[src/rtl/instr_fetch_pkg.sv]
// Shared definitions for the instruction fetch/prefetch stage: default widths,
// FSM state encoding and the prefetch buffer entry layout.
package instr_fetch_pkg;

    localparam int AW_DEF = 8;
    localparam int IW_DEF = 9;

    typedef enum logic [1:0] {
        S_IDLE = 2'd0,
        S_REQ  = 2'd1,
        S_DROP = 2'd2
    } fetch_state_t;

    typedef struct packed {
        logic [AW_DEF-1:0] addr;
        logic [IW_DEF-1:0] word;
    } fetch_entry_t;

endpackage

[src/rtl/fetch_fifo.sv]
// Small prefetch FIFO of {addr, word} entries in fetch order.
// Flush wins over push; push and pop together are accepted while full.
module fetch_fifo
    import instr_fetch_pkg::*;
#(
    parameter int W     = AW_DEF + IW_DEF,
    parameter int DEPTH = 2
) (
    input  logic         i_clk,
    input  logic         i_rst_n,
    input  logic         i_push,
    input  logic [W-1:0] i_data,
    input  logic         i_pop,
    input  logic         i_flush,
    output logic [W-1:0] o_head,
    output logic         o_head_valid,
    output logic         o_full,
    output logic         o_almost_full
);

    localparam int PW = $clog2(DEPTH);

    logic [W-1:0]  r_mem [DEPTH];
    logic [PW-1:0] r_rd;
    logic [PW-1:0] r_wr;
    logic [PW:0]   r_count;

    logic w_do_pop;
    logic w_do_push;

    assign o_head_valid  = (r_count != '0);
    assign o_full        = (r_count == (PW+1)'(DEPTH));
    assign o_almost_full = (r_count == (PW+1)'(DEPTH - 1));
    assign o_head        = r_mem[r_rd];

    assign w_do_pop  = i_pop && o_head_valid && !i_flush;
    assign w_do_push = i_push && !i_flush && (!o_full || w_do_pop);

    always_ff @(posedge i_clk or negedge i_rst_n) begin
        if (!i_rst_n) begin
            r_rd    <= '0;
            r_wr    <= '0;
            r_count <= '0;
        end else if (i_flush) begin
            r_rd    <= '0;
            r_wr    <= '0;
            r_count <= '0;
        end else begin
            if (w_do_push) r_wr <= r_wr + PW'(1);
            if (w_do_pop)  r_rd <= r_rd + PW'(1);
            case ({w_do_push, w_do_pop})
                2'b10:   r_count <= r_count + (PW+1)'(1);
                2'b01:   r_count <= r_count - (PW+1)'(1);
                default: r_count <= r_count;
            endcase
        end
    end

    always_ff @(posedge i_clk) begin
        if (w_do_push) r_mem[r_wr] <= i_data;
    end

endmodule

[src/rtl/instr_fetch.sv]
// Instruction fetch/prefetch: streams sequential words from memory into a small
// buffer, serves strobed addresses from it and redirects on non-sequential ones.
module instr_fetch
    import instr_fetch_pkg::*;
#(
    parameter int AW    = AW_DEF,
    parameter int IW    = IW_DEF,
    parameter int DEPTH = 2
) (
    input  logic          Clk,
    input  logic          Rst,
    input  logic [AW-1:0] Address_Instruction_Bus,
    input  logic          Addr_Strobe,
    output logic [IW-1:0] ms_m,
    output logic          ms_valid,
    output logic [AW-1:0] mem_addr,
    output logic          mem_req,
    input  logic          mem_ack,
    input  logic [IW-1:0] mem_data
);

    localparam int EW = AW + IW;

    fetch_state_t  r_state;
    logic [AW-1:0] r_fpc;
    logic [AW-1:0] r_mem_addr;
    logic          r_mem_req;
    logic          r_pend_valid;
    logic [AW-1:0] r_pend_addr;
    logic [IW-1:0] r_ms_m;
    logic          r_ms_valid;

    logic [EW-1:0] w_head;
    logic [AW-1:0] w_head_addr;
    logic [IW-1:0] w_head_word;
    logic          w_head_valid;
    logic          w_full;
    logic          w_afull;
    logic          w_hit;
    logic          w_miss;
    logic          w_deliver;
    logic          w_pop;
    logic          w_keep;
    logic          w_redirect;
    logic          w_push;
    logic          w_room;
    logic          w_full_after;
    logic [AW-1:0] w_next_addr;

    assign w_head_addr = w_head[EW-1:IW];
    assign w_head_word = w_head[IW-1:0];

    assign w_hit     = Addr_Strobe && w_head_valid && (w_head_addr == Address_Instruction_Bus);
    assign w_miss    = Addr_Strobe && !w_hit;
    assign w_deliver = !Addr_Strobe && r_pend_valid && w_head_valid && (w_head_addr == r_pend_addr);
    assign w_pop     = w_hit || w_deliver;

    // An in-flight request for the missed address is reused only if its data
    // is still to come; a same-cycle ack is lost to the flush, so refetch.
    assign w_keep     = (r_state == S_REQ) && !mem_ack && (r_mem_addr == Address_Instruction_Bus);
    assign w_redirect = w_miss && !w_keep;

    assign w_push       = (r_state == S_REQ) && mem_ack && !w_miss;
    assign w_room       = !w_full || w_pop;
    assign w_full_after = !w_pop && (w_afull || w_full);
    assign w_next_addr  = r_mem_addr + AW'(1);

    fetch_fifo #(
        .W     (EW),
        .DEPTH (DEPTH)
    ) u_fifo (
        .i_clk         (Clk),
        .i_rst_n       (Rst),
        .i_push        (w_push),
        .i_data        ({r_mem_addr, mem_data}),
        .i_pop         (w_pop),
        .i_flush       (w_miss),
        .o_head        (w_head),
        .o_head_valid  (w_head_valid),
        .o_full        (w_full),
        .o_almost_full (w_afull)
    );

    always_ff @(posedge Clk or negedge Rst) begin
        if (!Rst) begin
            r_state      <= S_IDLE;
            r_fpc        <= '0;
            r_mem_addr   <= '0;
            r_mem_req    <= 1'b0;
            r_pend_valid <= 1'b0;
            r_pend_addr  <= '0;
            r_ms_m       <= '0;
            r_ms_valid   <= 1'b0;
        end else begin
            r_ms_valid <= w_pop;
            if (w_pop) r_ms_m <= w_head_word;

            if (Addr_Strobe) begin
                r_pend_valid <= w_miss;
                r_pend_addr  <= Address_Instruction_Bus;
            end else if (w_deliver) begin
                r_pend_valid <= 1'b0;
            end

            case (r_state)
                S_IDLE: begin
                    if (w_redirect) begin
                        r_fpc      <= Address_Instruction_Bus;
                        r_mem_addr <= Address_Instruction_Bus;
                        r_mem_req  <= 1'b1;
                        r_state    <= S_REQ;
                    end else if (w_room) begin
                        r_mem_addr <= r_fpc;
                        r_mem_req  <= 1'b1;
                        r_state    <= S_REQ;
                    end
                end
                S_REQ: begin
                    if (w_redirect) begin
                        r_fpc <= Address_Instruction_Bus;
                        if (mem_ack) r_mem_addr <= Address_Instruction_Bus;
                        else         r_state    <= S_DROP;
                    end else if (mem_ack) begin
                        r_fpc <= w_next_addr;
                        if (w_full_after) begin
                            r_mem_req <= 1'b0;
                            r_state   <= S_IDLE;
                        end else begin
                            r_mem_addr <= w_next_addr;
                        end
                    end
                end
                S_DROP: begin
                    if (w_redirect) r_fpc <= Address_Instruction_Bus;
                    if (mem_ack) begin
                        r_mem_addr <= w_redirect ? Address_Instruction_Bus : r_fpc;
                        r_state    <= S_REQ;
                    end
                end
                default: begin
                    r_mem_req <= 1'b0;
                    r_state   <= S_IDLE;
                end
            endcase
        end
    end

    assign ms_m     = r_ms_m;
    assign ms_valid = r_ms_valid;
    assign mem_addr = r_mem_addr;
    assign mem_req  = r_mem_req;

endmodule

[config.mk]
export PLATFORM = asap7
export DESIGN_NAME = instr_fetch
export DESIGN_NICKNAME = d
export VERILOG_FILES = /design/src/rtl/instr_fetch_pkg.sv /design/src/rtl/fetch_fifo.sv /design/src/rtl/instr_fetch.sv
export SDC_FILE = /design/constraint.sdc
export NUM_CORES = 1
export LEC_CHECK = 0
export ABC_AREA = 0
export ABC_CLOCK_PERIOD_IN_PS = 340
export BUFFER_PORTS_ARGS = -buffer_cell BUFx2_ASAP7_75t_R
export CAP_MARGIN = 25
export CORE_ASPECT_RATIO = 1.25
export CORE_MARGIN = 3
export CORE_UTILIZATION = 29
export CORNER = BC
export DETAILED_ROUTE_END_ITERATION = 8
export SLEW_MARGIN = 30
export SYNTH_ARGS = -nofsm -noshare
export SYNTH_HDL_FRONTEND = slang
export SYNTH_SLANG_ARGS = --single-unit
[constraint.sdc]
# times in ps, capacitances in fF
create_clock -name Clk -period 340 [get_ports Clk]
set_input_delay 51 -clock Clk [delete_from_list [all_inputs] [get_ports Clk]]
set_output_delay 51 -clock Clk [all_outputs]
set_load 5 [all_outputs]
==> results.tsv, run 1 <==
stage	metric	value	unit
worst_setup_path	WS Path Type	reg2reg	
final_layout	P&R area growth vs syn	14.88	%
timing	Setup-failing EPs final	0	
drt	wire length on M3	650	um
drt	Post-route DRC	0	
placement	DP Cell Count	617	
worst_setup_path	Setup crit end	u_fifo.r_mem[0][12]$_DFFE_PP_	
clock_network	Hold-fix buffers, CTS	0	
min_path	Hold Path Origin	mem_data[4]	
timing	clock skew	3.094	ps
final_layout	commonest cells after routing, fill and taps aside	AO21x1, NAND2x1, INVx1, DFFASRHQNx1, TIEHIx1	
worst_setup_path	R2R setup slack	17	ps
worst_setup_path	CP startpoint	u_fifo.r_rd$_DFFE_PN0P_	
grt	pin count of the biggest net entering global routing	43	
worst_setup_path	critical path data arrival time	364	ps
final_layout	n_diodes	0	
clock_network	# H-tree levels	3	
final_layout	commonest non-fill, non-tap cell in the layout	AO21x1	
floorplan	Chip Height	22.08	um
clock_network	CTS Root Cell	BUFx4	
logic_synthesis	compound-gate portion of the synthesized area	21.25	%
drt	Via-to-Cell Ratio	6.381	
timing	post-route minimum period	322.9	ps
logic_synthesis	Top FF cell, synth	DFFASRHQNx1	
run_status	outcome	finished, final reports clean	
timing	RSZ-0062 raised after global routing	no	
pwr	leak pwr	39.14	nW
worst_setup_path	Crit Reg-Reg Startpoint	u_fifo.r_rd$_DFFE_PN0P_	
worst_setup_path	Startpoint Class	register	
worst_setup_path	Critical Path End Type	register	
timing	Max Slew Vio Count	0	
final_layout	nets	533	
floorplan	Row Count	58	
floorplan	Die Area	416.4	um2
min_path	Hold Crit Class	in2reg	
pwr	PD cells	24660	mW/mm2
drt	M4 wire len	121	um
worst_setup_path	CP max FO	34	
drt	WL M2	523	um
timing	final hold violation count	0	
timing	FMAX	3097	MHz
logic_synthesis	largest family of logic cells by synthesized area	compound AO/OA/AOI/OAI gates	
grt	first-pass GRT wire length	2039	um
drt	Top Metal Used	M5	
clock_network	post-CTS setup buffer count	0	
logic_synthesis	Seq/Total Area, Yosys	43.08	%
floorplan	Core Area	200.4	um2
placement	port buffer count	39	
logic_synthesis	synth unique cells	40	
logic_synthesis	Synth Register Bits	76	
drt	Pre-Repair DR Iteration Count	4	
logic_synthesis	Yosys warning count	1	
grt	GR Util All Layers	3.841	%
floorplan	Die X	18.86	um
grt	GRT overflow	0	
drt	Antenna Nets Post-Route	0	
logic_synthesis	FFs w/ async S/R, synth	55.26	%
drt	final wirelength	1316	um
placement	GP Congestion	0.5506	
clock_network	clock sink count	76	
clock_network	Num CTS Buffers	9	
floorplan	Initial Util	29.92	%
worst_setup_path	reg-to-reg endpoint	u_fifo.r_mem[0][12]$_DFFE_PP_	
logic_synthesis	xor and xnor area share after synthesis	7.002	%
timing	Final period util	94.98	%
worst_setup_path	Crit path required time	381	ps
clock_network	Resized cells post-CTS	0	
worst_setup_path	number of cells on the worst reg-to-reg path	10	
logic_synthesis	syn_area_per_cell	0.1388	um2
timing	worst slew pin tran	155.6	ps
drt	routed vias	4039	
clock_network	CTS tree	built	
drt	initial drt markers	63	
clock_network	clock transition at the registers of the reported paths	20	ps
logic_synthesis	adder-cell share of the synthesized area	0.2188	%
logic_synthesis	simple-gate portion of the synthesized area	21.01	%
placement	HPWL Detailed	987.9	um
drt	DR WL/cell	2.079	um
pwr	peak supply drop	4436	uV
timing	worst relative slew slack	51.37	%
run	max cap viols	0	
floorplan	IO Pins	40	
grt	vias in the first global route	3801	
min_path	Hold Crit Depth	2	
clock_network	Clock Latency Late Sink	49	ps
clock_network	worst-case clock buffer depth	2	
final_layout	share of layout cells above drive strength 1	35.20	%
final_layout	non-filler cells, final	633	
logic_synthesis	synthesized area	59.97	um2
logic_synthesis	Synth Instances	432	
timing	setup total negative slack	0	ps
[sequential cells by signal, indices dropped and copies added (netlist names)]
name            flops
u_fifo.r_mem       34
ms_m                9
mem_addr            8
r_fpc               8
r_pend_addr         8
r_state             2
u_fifo.r_count      2
mem_req             1
ms_valid            1
r_pend_valid        1
u_fifo.r_rd         1
u_fifo.r_wr         1
[synthesized netlist by cell type, types with 4 or more instances]
cell          n  share of area (%)
AND2x2       22                3.2
AND3x1        8                1.2
AO21x1       48                7.0
AO21x2        7                1.2
BUFx2         7               0.85
BUFx3         9                1.3
BUFx6f        4               0.97
DFFASRHQNx1  42                 27
DFFHQNx1     34                 17
INVx1        42                3.1
NAND2x1      43                6.3
NOR2x1       25                3.6
OA211x2      10                1.9
OA21x2       38                6.5
OAI21x1      11                2.1
OR2x2         5               0.73
OR3x1        20                2.9
OR4x1         4               0.68
XNOR2x2      12                3.2
XOR2x2       12                3.2
[logic make-up after synthesis]
family	Yosys count
flops	76
buf+inv	66
simple gates	138
xor+xnor	26
other cells	1
fa+ha+maj	1
compound gates	124
[critical path, stage by stage (launching register included)]
cell	delay (ps)
DFFASRHQNx1	69
INVx2	26
AO21x1	30
XOR2x2	21
OR4x1	26
OR3x1	26
AND4x2	22
OR3x1	24
BUFx6f	21
NAND2x1	16
OA21x2	17
[report_power, final]
part | internal, mW | switching [mW] | total (mW) | leakage [nW]
logic | 0.424 | 0.360 | 0.784 | 27.5
registers | 0.514 | 0.107 | 0.621 | 9.65
clock network | 0.158 | 0.136 | 0.293 | 2.01
total | 1.10 | 0.603 | 1.70 | 39.1
[stage by stage]
stage	worst slack, ps	hold slack, ps	area [um2]	util (%)	power [mW]
after CTS	21.10	12.95	68.89	34.37	1.708
final	17.07	14.87	68.89	34.37	1.699
after detailed placement	25.00	40.06	66.57	33.22	1.419
after floorplan	37.23	34.10	61.76	-	1.315
after global placement	25.76	39.71	66.57	33.22	1.414
after global routing	4.805	10.79	68.89	34.37	1.757
[worst min path at each step]
stage                                   endpoint  slack [ps]
detailed placement    r_pend_addr[4]$_DFFE_PN0P_          40
global placement      r_pend_addr[4]$_DFFE_PN0P_          40
finish              u_fifo.r_mem[1][4]$_DFFE_PP_          15
floorplan                mem_addr[0]$_DFFE_PN0P_          34
CTS                 u_fifo.r_mem[1][4]$_DFFE_PP_          13
global route        u_fifo.r_mem[1][4]$_DFFE_PP_          11
[layout make-up]
cell class	instances	area [um2]
inverter	43	1.895
clock inverter	4	0.4082
tie	42	1.837
clock buffer	12	1.910
timing repair buffer	51	3.951
tap	116	3.383
sequential	76	25.84
multi-input combinational	289	29.67
fill	970	131.5
[layer usage]
metal / global-route usage [%] / up-vias
M7: 0 / -
M6: 0 / 0
M5: 0.8829 / 0
M4: 1.722 / 25
M3: 7.926 / 195
M2: 8.079 / 2269
M1: - / 1550
No activity file was read; power rests on OpenSTA's default activity.
==> run 2: changes to the inputs <==
Settings changed: CORE_MARGIN 3 to not set.
==> run 2 against run 1 <==
Sequential cell count is the same. Clock power shrank 16%. Total power is 3.1% lower. Count of clock-buffer cells in the layout shrank 1. Cell area shrank 0.42%. Sequential power barely moved. Clock skew increased by 1.1 ps. Critical path type unchanged. Critical endpoint is now mem_addr[1]$_DFFE_PN0P_.
==> results.tsv, run 2 (synthesized netlist as in run 1, its figures left out) <==
stage	metric	value	unit	change
worst_setup_path	Slowest-stage cell, CP	DFFASRHQNx1		
worst_setup_path	CP startpoint	u_fifo.r_rd$_DFFE_PN0P_		
worst_setup_path	Worst path max stage delay	68	ps	-2 ps
final_layout	commonest non-fill, non-tap cell in the layout	AO21x1		
timing	RSZ-0062 raised after global routing	no		
worst_setup_path	Setup crit end	mem_addr[1]$_DFFE_PN0P_		
timing	Max Slew Vio Count	0		unchanged
pwr	leak pwr	38.50	nW	-1.6%
timing	worst relative slew slack	53.14	%	+1.8 points
worst_setup_path	Crit Reg-Reg Startpoint	u_fifo.r_rd$_DFFE_PN0P_		
floorplan	Row Count	59		+1.7%
worst_setup_path	WP buf/inv	2		unchanged
clock_network	Resized cells post-CTS	0		unchanged
worst_setup_path	Critical Path End Type	register		
drt	Post-route DRC	0		unchanged
placement	port buffer count	39		unchanged
worst_setup_path	Stages on worst setup path	10		unchanged
timing	post-route minimum period	326.9	ps	+3.961 ps
final_layout	Largest register FFs	34		unchanged
final_layout	n_diodes	0		unchanged
grt	pin count of the biggest net entering global routing	43		unchanged
floorplan	Core Area	203.9	um2	+1.7%
grt	GR Util All Layers	5.706	%	+1.9 points
floorplan	Initial Util	29.41	%	-0.51 points
final_layout	commonest cells after routing, fill and taps aside	AO21x1, NAND2x1, INVx1, DFFASRHQNx1, TIEHIx1		
clock_network	Num CTS Buffers	9		unchanged
grt	GRT overflow	0		unchanged
clock_network	clock sink count	76		unchanged
placement	setup slack at placement	18.51	ps	-6.485 ps
timing	clock skew	4.214	ps	+1.120 ps
grt	first-pass GRT wire length	1950	um	-4.4%
clock_network	Hold-fix buffers, CTS	0		unchanged
drt	DR WL/cell	1.938	um	-6.8%
floorplan	Die Area	268.6	um2	-35%
timing	Final period util	96.14	%	+1.2 points
min_path	Hold Crit Class	in2reg		
clock_network	worst-case clock buffer depth	2		unchanged
clock_network	Clock Latency Late Sink	50	ps	about the same
worst_setup_path	CP Cell Sequence	INVx2 -> AO21x1 -> XNOR2x2 -> AND4x1 -> AND3x1 -> OA211x2 -> AOI211x1 -> BUFx3 -> NAND2x1 -> OA21x2		
worst_setup_path	WS Path Type	reg2reg		
clock_network	# H-tree levels	3		unchanged
floorplan	Die X	14.86	um	-21%
timing	setup total negative slack	0	ps	unchanged
timing	Setup-failing EPs final	0		unchanged
final_layout	share of layout cells above drive strength 1	35.08	%	-0.13 points
grt	vias in the first global route	3858		+1.5%
drt	Pre-Repair DR Iteration Count	4		unchanged
timing	final hold violation count	0		unchanged
clock_network	CTS Root Cell	BUFx4		
run_status	outcome	finished, final reports clean		
drt	Via-to-Cell Ratio	6.412		+0.48%
final_layout	nets	532		-0.19%
pwr	PD cells	23990	mW/mm2	-2.7%
worst_setup_path	critical path data arrival time	362	ps	about the same
drt	routed vias	4065		+0.64%
worst_setup_path	number of cells on the worst reg-to-reg path	10		unchanged
timing	Hold WS	13.89	ps	-0.9814 ps
drt	initial drt markers	89		+41%
clock_network	post-CTS setup buffer count	0		unchanged
placement	GP Congestion	0.5755		+4.5%
floorplan	Chip Height	18.08	um	-18%
drt	Antenna Nets Post-Route	0		unchanged
worst_setup_path	Startpoint Class	register		
timing	setup slack after layout	13.11	ps	-3.961 ps
worst_setup_path	reg-to-reg endpoint	mem_addr[1]$_DFFE_PN0P_		
floorplan	IO Pins	40		unchanged
placement	HPWL Detailed	899	um	-9.0%
clock_network	clock transition at the registers of the reported paths	21	ps	about the same
clock_network	CTS tree	built		
timing	worst slew pin tran	149.9	ps	-5.660 ps
timing	FMAX	3059	MHz	-1.2%
final_layout	Most flops, register	u_fifo.r_mem		
drt	final wirelength	1229	um	-6.6%
worst_setup_path	CP max FO	11		-68%
worst_setup_path	Top Family by Delay on Critical Path	compound AO/OA/AOI/OAI gates		
final_layout	P&R area growth vs syn	14.39	%	
worst_setup_path	Crit path required time	376	ps	-5 ps
run	max cap viols	0		unchanged
pwr	peak supply drop	3781	uV	-15%
worst_setup_path	R2R setup slack	13	ps	-4 ps
-- run 2: area by class of cell --
cell class | instances | area (um2)
tap | 118 | 3.441
timing repair buffer | 50 | 3.864
tie | 42 | 1.837
sequential | 76 | 25.84
clock buffer | 11 | 1.327
inverter | 43 | 1.895
clock inverter | 5 | 0.7290
multi-input combinational | 289 | 29.67
fill | 966 | 135.3
-- run 2: power by group --
group | internal (mW) | leakage, nW | total (mW) | switching (mW)
logic | 0.425 | 27.4 | 0.780 | 0.354
registers | 0.513 | 9.65 | 0.621 | 0.108
clock network | 0.108 | 1.47 | 0.245 | 0.136
total | 1.05 | 38.5 | 1.65 | 0.598
-- run 2: stage by stage --
stage               std cells  total power [mW]  cell area [um2]  utilization (%)
floorplan                 473             1.315            61.76                -
global placement          618             1.409            66.54            32.64
detailed placement        618             1.414            66.54            32.64
CTS                       634             1.655            68.60            33.65
global route              634             1.702            68.60            33.65
finish                    634             1.646            68.60            33.65
-- run 2: worst min path at each step --
stage                                         to                startpoint  slack [ps]  cells past startpoint
finish              u_fifo.r_mem[1][6]$_DFFE_PP_               mem_data[6]          14                      2
global route        u_fifo.r_mem[1][7]$_DFFE_PP_               mem_data[7]          12                      2
CTS                 u_fifo.r_mem[1][4]$_DFFE_PP_               mem_data[4]          13                      2
floorplan                mem_addr[0]$_DFFE_PN0P_                       Rst          34                      0
detailed placement      r_pend_valid$_DFFE_PN0P_  r_pend_valid$_DFFE_PN0P_          39                      1
global placement        r_pend_valid$_DFFE_PN0P_  r_pend_valid$_DFFE_PN0P_          40                      1
-- run 2: worst reg2reg max path, stage delays in order, from the launching register on --
cell and delay, ps:
DFFASRHQNx1 68, INVx2 28, AO21x1 28, XNOR2x2 23
AND4x1 30, AND3x1 39, OA211x2 31, AOI211x1 14
BUFx3 23, NAND2x1 15, OA21x2 16
-- run 2: per-layer routing --
metal	routed length [um]	track usage (%)	share of wire, %	vias to the layer above
M1	-	-	-	1548
M3	607	11.59	49	171
M2	505	12.94	41	2314
M6	0	0	0	0
M4	94	1.957	7.6	30
M7	0	0	0	-
M5	21	1.332	1.7	2
==> run 3: changes to the inputs <==
Settings changed: ABC_CLOCK_PERIOD_IN_PS 340 to 305.
Clock period 340 ps to 305 ps, I/O delays scaled along.
==> run 3 against run 2 <==
Combinational power grew 16%. Clock power grew 5%. Count of clock-buffer cells in the layout is the same. Register-to-register slack lost 6 ps. Sequential share of layout area shrank 0.36 points. Global-route usage shrank 0.12 points. Sequential cell count is the same. Cell count grew 1.1%. Sequential power grew 9.3%. Via count shrank 1.7%. Hold slack lost 3.2 ps. Critical path type unchanged.
==> results.tsv, run 3 (synthesized netlist as in run 1, its figures left out) <==
stage	metric	value	unit	change
grt	pin count of the biggest net entering global routing	43		unchanged
placement	setup slack at placement	5.074	ps	-13.44 ps
drt	final wirelength	1201	um	-2.3%
drt	Via-to-Cell Ratio	6.236		-2.7%
worst_setup_path	Slowest-stage cell, CP	DFFASRHQNx1		
pwr	Gate power share	49.1	%	+1.7 points
floorplan	Die Area	268.6	um2	unchanged
floorplan	IO Pins	40		unchanged
placement	GP Congestion	0.5426		-5.7%
floorplan	Die X	14.86	um	unchanged
floorplan	Core Area	203.9	um2	unchanged
clock_network	post-CTS setup buffer count	0		unchanged
worst_setup_path	CP Cell Sequence	BUFx6f -> AND2x2 -> AO21x1 -> XNOR2x2 -> AND4x1 -> AND3x1 -> OA211x2 -> AOI211x1 -> BUFx6f -> AND2x2 -> AO21x2		
grt	GRT overflow	0		unchanged
final_layout	n_diodes	0		unchanged
clock_network	clock sink count	76		unchanged
final_layout	commonest non-fill, non-tap cell in the layout	AO21x1		
placement	DP Cell Count	625		+1.1%
worst_setup_path	WS Path Type	reg2reg		
floorplan	Row Count	59		unchanged
timing	clock skew	3.103	ps	-1.111 ps
final_layout	share of layout cells above drive strength 1	35.95	%	+0.87 points
final_layout	Filler cells	995		+3.0%
drt	DR WL/cell	1.874	um	-3.3%
pwr	PD cells	26580	mW/mm2	+11%
pwr	peak supply drop	4506	uV	+19%
timing	worst slew pin tran	144.7	ps	-5.289 ps
clock_network	worst-case clock buffer depth	2		unchanged
drt	initial drt markers	55		-38%
placement	placed cell areas	67.39	um2	+1.3%
min_path	Hold Crit Class	in2reg		
clock_network	clock transition at the registers of the reported paths	19	ps	-2 ps
clock_network	Num CTS Buffers	9		unchanged
worst_setup_path	WP buf/inv	2		unchanged
worst_setup_path	Crit path required time	349	ps	-27 ps
run	max cap viols	0		unchanged
clock_network	CTS Root Cell	BUFx4		
drt	routed vias	3997		-1.7%
floorplan	Initial Util	29.41	%	unchanged
timing	post-route minimum period	297.5	ps	-29.38 ps
timing	Hold WS	10.72	ps	-3.170 ps
timing	final hold violation count	0		unchanged
clock_network	Clock Latency Late Sink	48	ps	about the same
final_layout	design area	69.27	um2	+0.98%
worst_setup_path	Worst path max stage delay	53	ps	-15 ps
clock_network	Hold-fix buffers, CTS	0		unchanged
worst_setup_path	Startpoint Class	register		
grt	first-pass GRT wire length	1915	um	-1.8%
final_layout	commonest cells after routing, fill and taps aside	AO21x1, NAND2x1, INVx1, DFFASRHQNx1, TIEHIx1		
final_layout	non-filler cells, final	641		+1.1%
timing	Max Slew Vio Count	0		unchanged
clock_network	CTS tree	built		
timing	FMAX	3361	MHz	+9.9%
placement	port buffer count	39		unchanged
worst_setup_path	critical path data arrival time	342	ps	-21 ps
final_layout	P&R area growth vs syn	15.51	%	
pwr	Pint	1.180	mW	+13%
timing	RSZ-0062 raised after global routing	no		
clock_network	Resized cells post-CTS	0		unchanged
final_layout	Most flops, register	u_fifo.r_mem		
clock_network	# H-tree levels	3		unchanged
run_status	outcome	finished, final reports clean		
timing	setup total negative slack	0	ps	unchanged
grt	GR Util All Layers	5.585	%	-0.12 points
drt	Antenna Nets Post-Route	0		unchanged
drt	Post-route DRC	0		unchanged
pwr	sw frac	35.93	%	-0.43 points
worst_setup_path	CP max FO	11		unchanged
pwr	P_sw	661.6	uW	+11%
grt	vias in the first global route	3798		-1.6%
final_layout	Largest register FFs	34		unchanged
pwr	Reg power frac	36.9	%	-0.8 points
floorplan	Chip Height	18.08	um	unchanged
worst_setup_path	Top Family by Delay on Critical Path	simple AND/OR/NAND/NOR gates		
timing	setup slack after layout	7.495	ps	-5.617 ps
timing	Setup-failing EPs final	0		unchanged
pwr	leak pwr	39.88	nW	+3.6%
timing	worst relative slew slack	54.79	%	+1.7 points
drt	Pre-Repair DR Iteration Count	3		-1
timing	Final period util	97.54	%	+1.4 points
final_layout	nets	539		+1.3%
pwr	Clk pwr share	14.0	%	-0.9 points
placement	HPWL Detailed	896	um	-0.33%
final_layout	Sequential Area	25.84	um2	unchanged
final_layout	area of the multi-input gates	29.67	um2	unchanged
worst_setup_path	Critical Path End Type	register		
-- run 3: final timing paths --
| kind | startpoint | endpoint | slack, ps | depth (start not counted) |
|---|---|---|---|---|
| max in group asynchronous | Rst | mem_addr[6]$_DFFE_PN0P_ | 253 | 1 |
| hold reg to reg | r_pend_valid$_DFFE_PN0P_ | r_pend_valid$_DFFE_PN0P_ | 41 | 1 |
| setup / recovery | u_fifo.r_rd$_DFFE_PN0P_ | mem_addr[7]$_DFFE_PN0P_ | 7 | 11 |
| hold / removal | mem_data[4] | u_fifo.r_mem[1][4]$_DFFE_PP_ | 11 | 2 |
| min in group asynchronous | Rst | ms_m[4]$_DFFE_PN0P_ | 20 | 1 |
| setup reg to reg | u_fifo.r_rd$_DFFE_PN0P_ | mem_addr[7]$_DFFE_PN0P_ | 7 | 11 |
-- run 3: layout make-up --
cell class	instances	area share [%]
Tap cell	118	4.967
Sequential cell	76	37.30
Clock inverter	5	0.5893
Inverter	43	2.736
Tie cell	42	2.652
Timing Repair Buffer	57	7.009
Clock buffer	11	1.915
Multi-Input combinational cell	289	42.83
-- run 3: layer usage --
layer | wire length [um] | track usage [%] | up-vias
M7 | 0 | 0 | -
M6 | 0 | 0 | 0
M5 | 23 | 1.424 | 0
M4 | 86 | 2.001 | 22
M3 | 610 | 11.72 | 167
M2 | 481 | 12.03 | 2246
M1 | - | - | 1562
-- run 3: metrics by stage --
step / utilization (%) / total power, mW
2_1_floorplan: - / 1.466
3_3_place_gp: 33.05 / 1.590
3_5_place_dp: 33.05 / 1.596
4_1_cts: 33.91 / 1.851
5_1_grt: 33.98 / 1.905
6_report: 33.98 / 1.841
-- run 3: power groups by stage --
stage / sequential, mW / clock, mW / combinational (mW)
after floorplan: 0.682 / 0 / 0.784
after global placement: 0.692 / 0 / 0.898
after detailed placement: 0.693 / 0 / 0.903
after CTS: 0.681 / 0.263 / 0.907
after global routing: 0.688 / 0.272 / 0.945
final: 0.679 / 0.258 / 0.904
-- run 3: worst register-to-register path, stage delays in order, from the launching register on --
cell and delay [ps]:
DFFASRHQNx1 53, BUFx6f 21, AND2x2 17, AO21x1 21
XNOR2x2 24, AND4x1 30, AND3x1 27, OA211x2 25
AOI211x1 18, BUFx6f 20, AND2x2 22, AO21x2 17
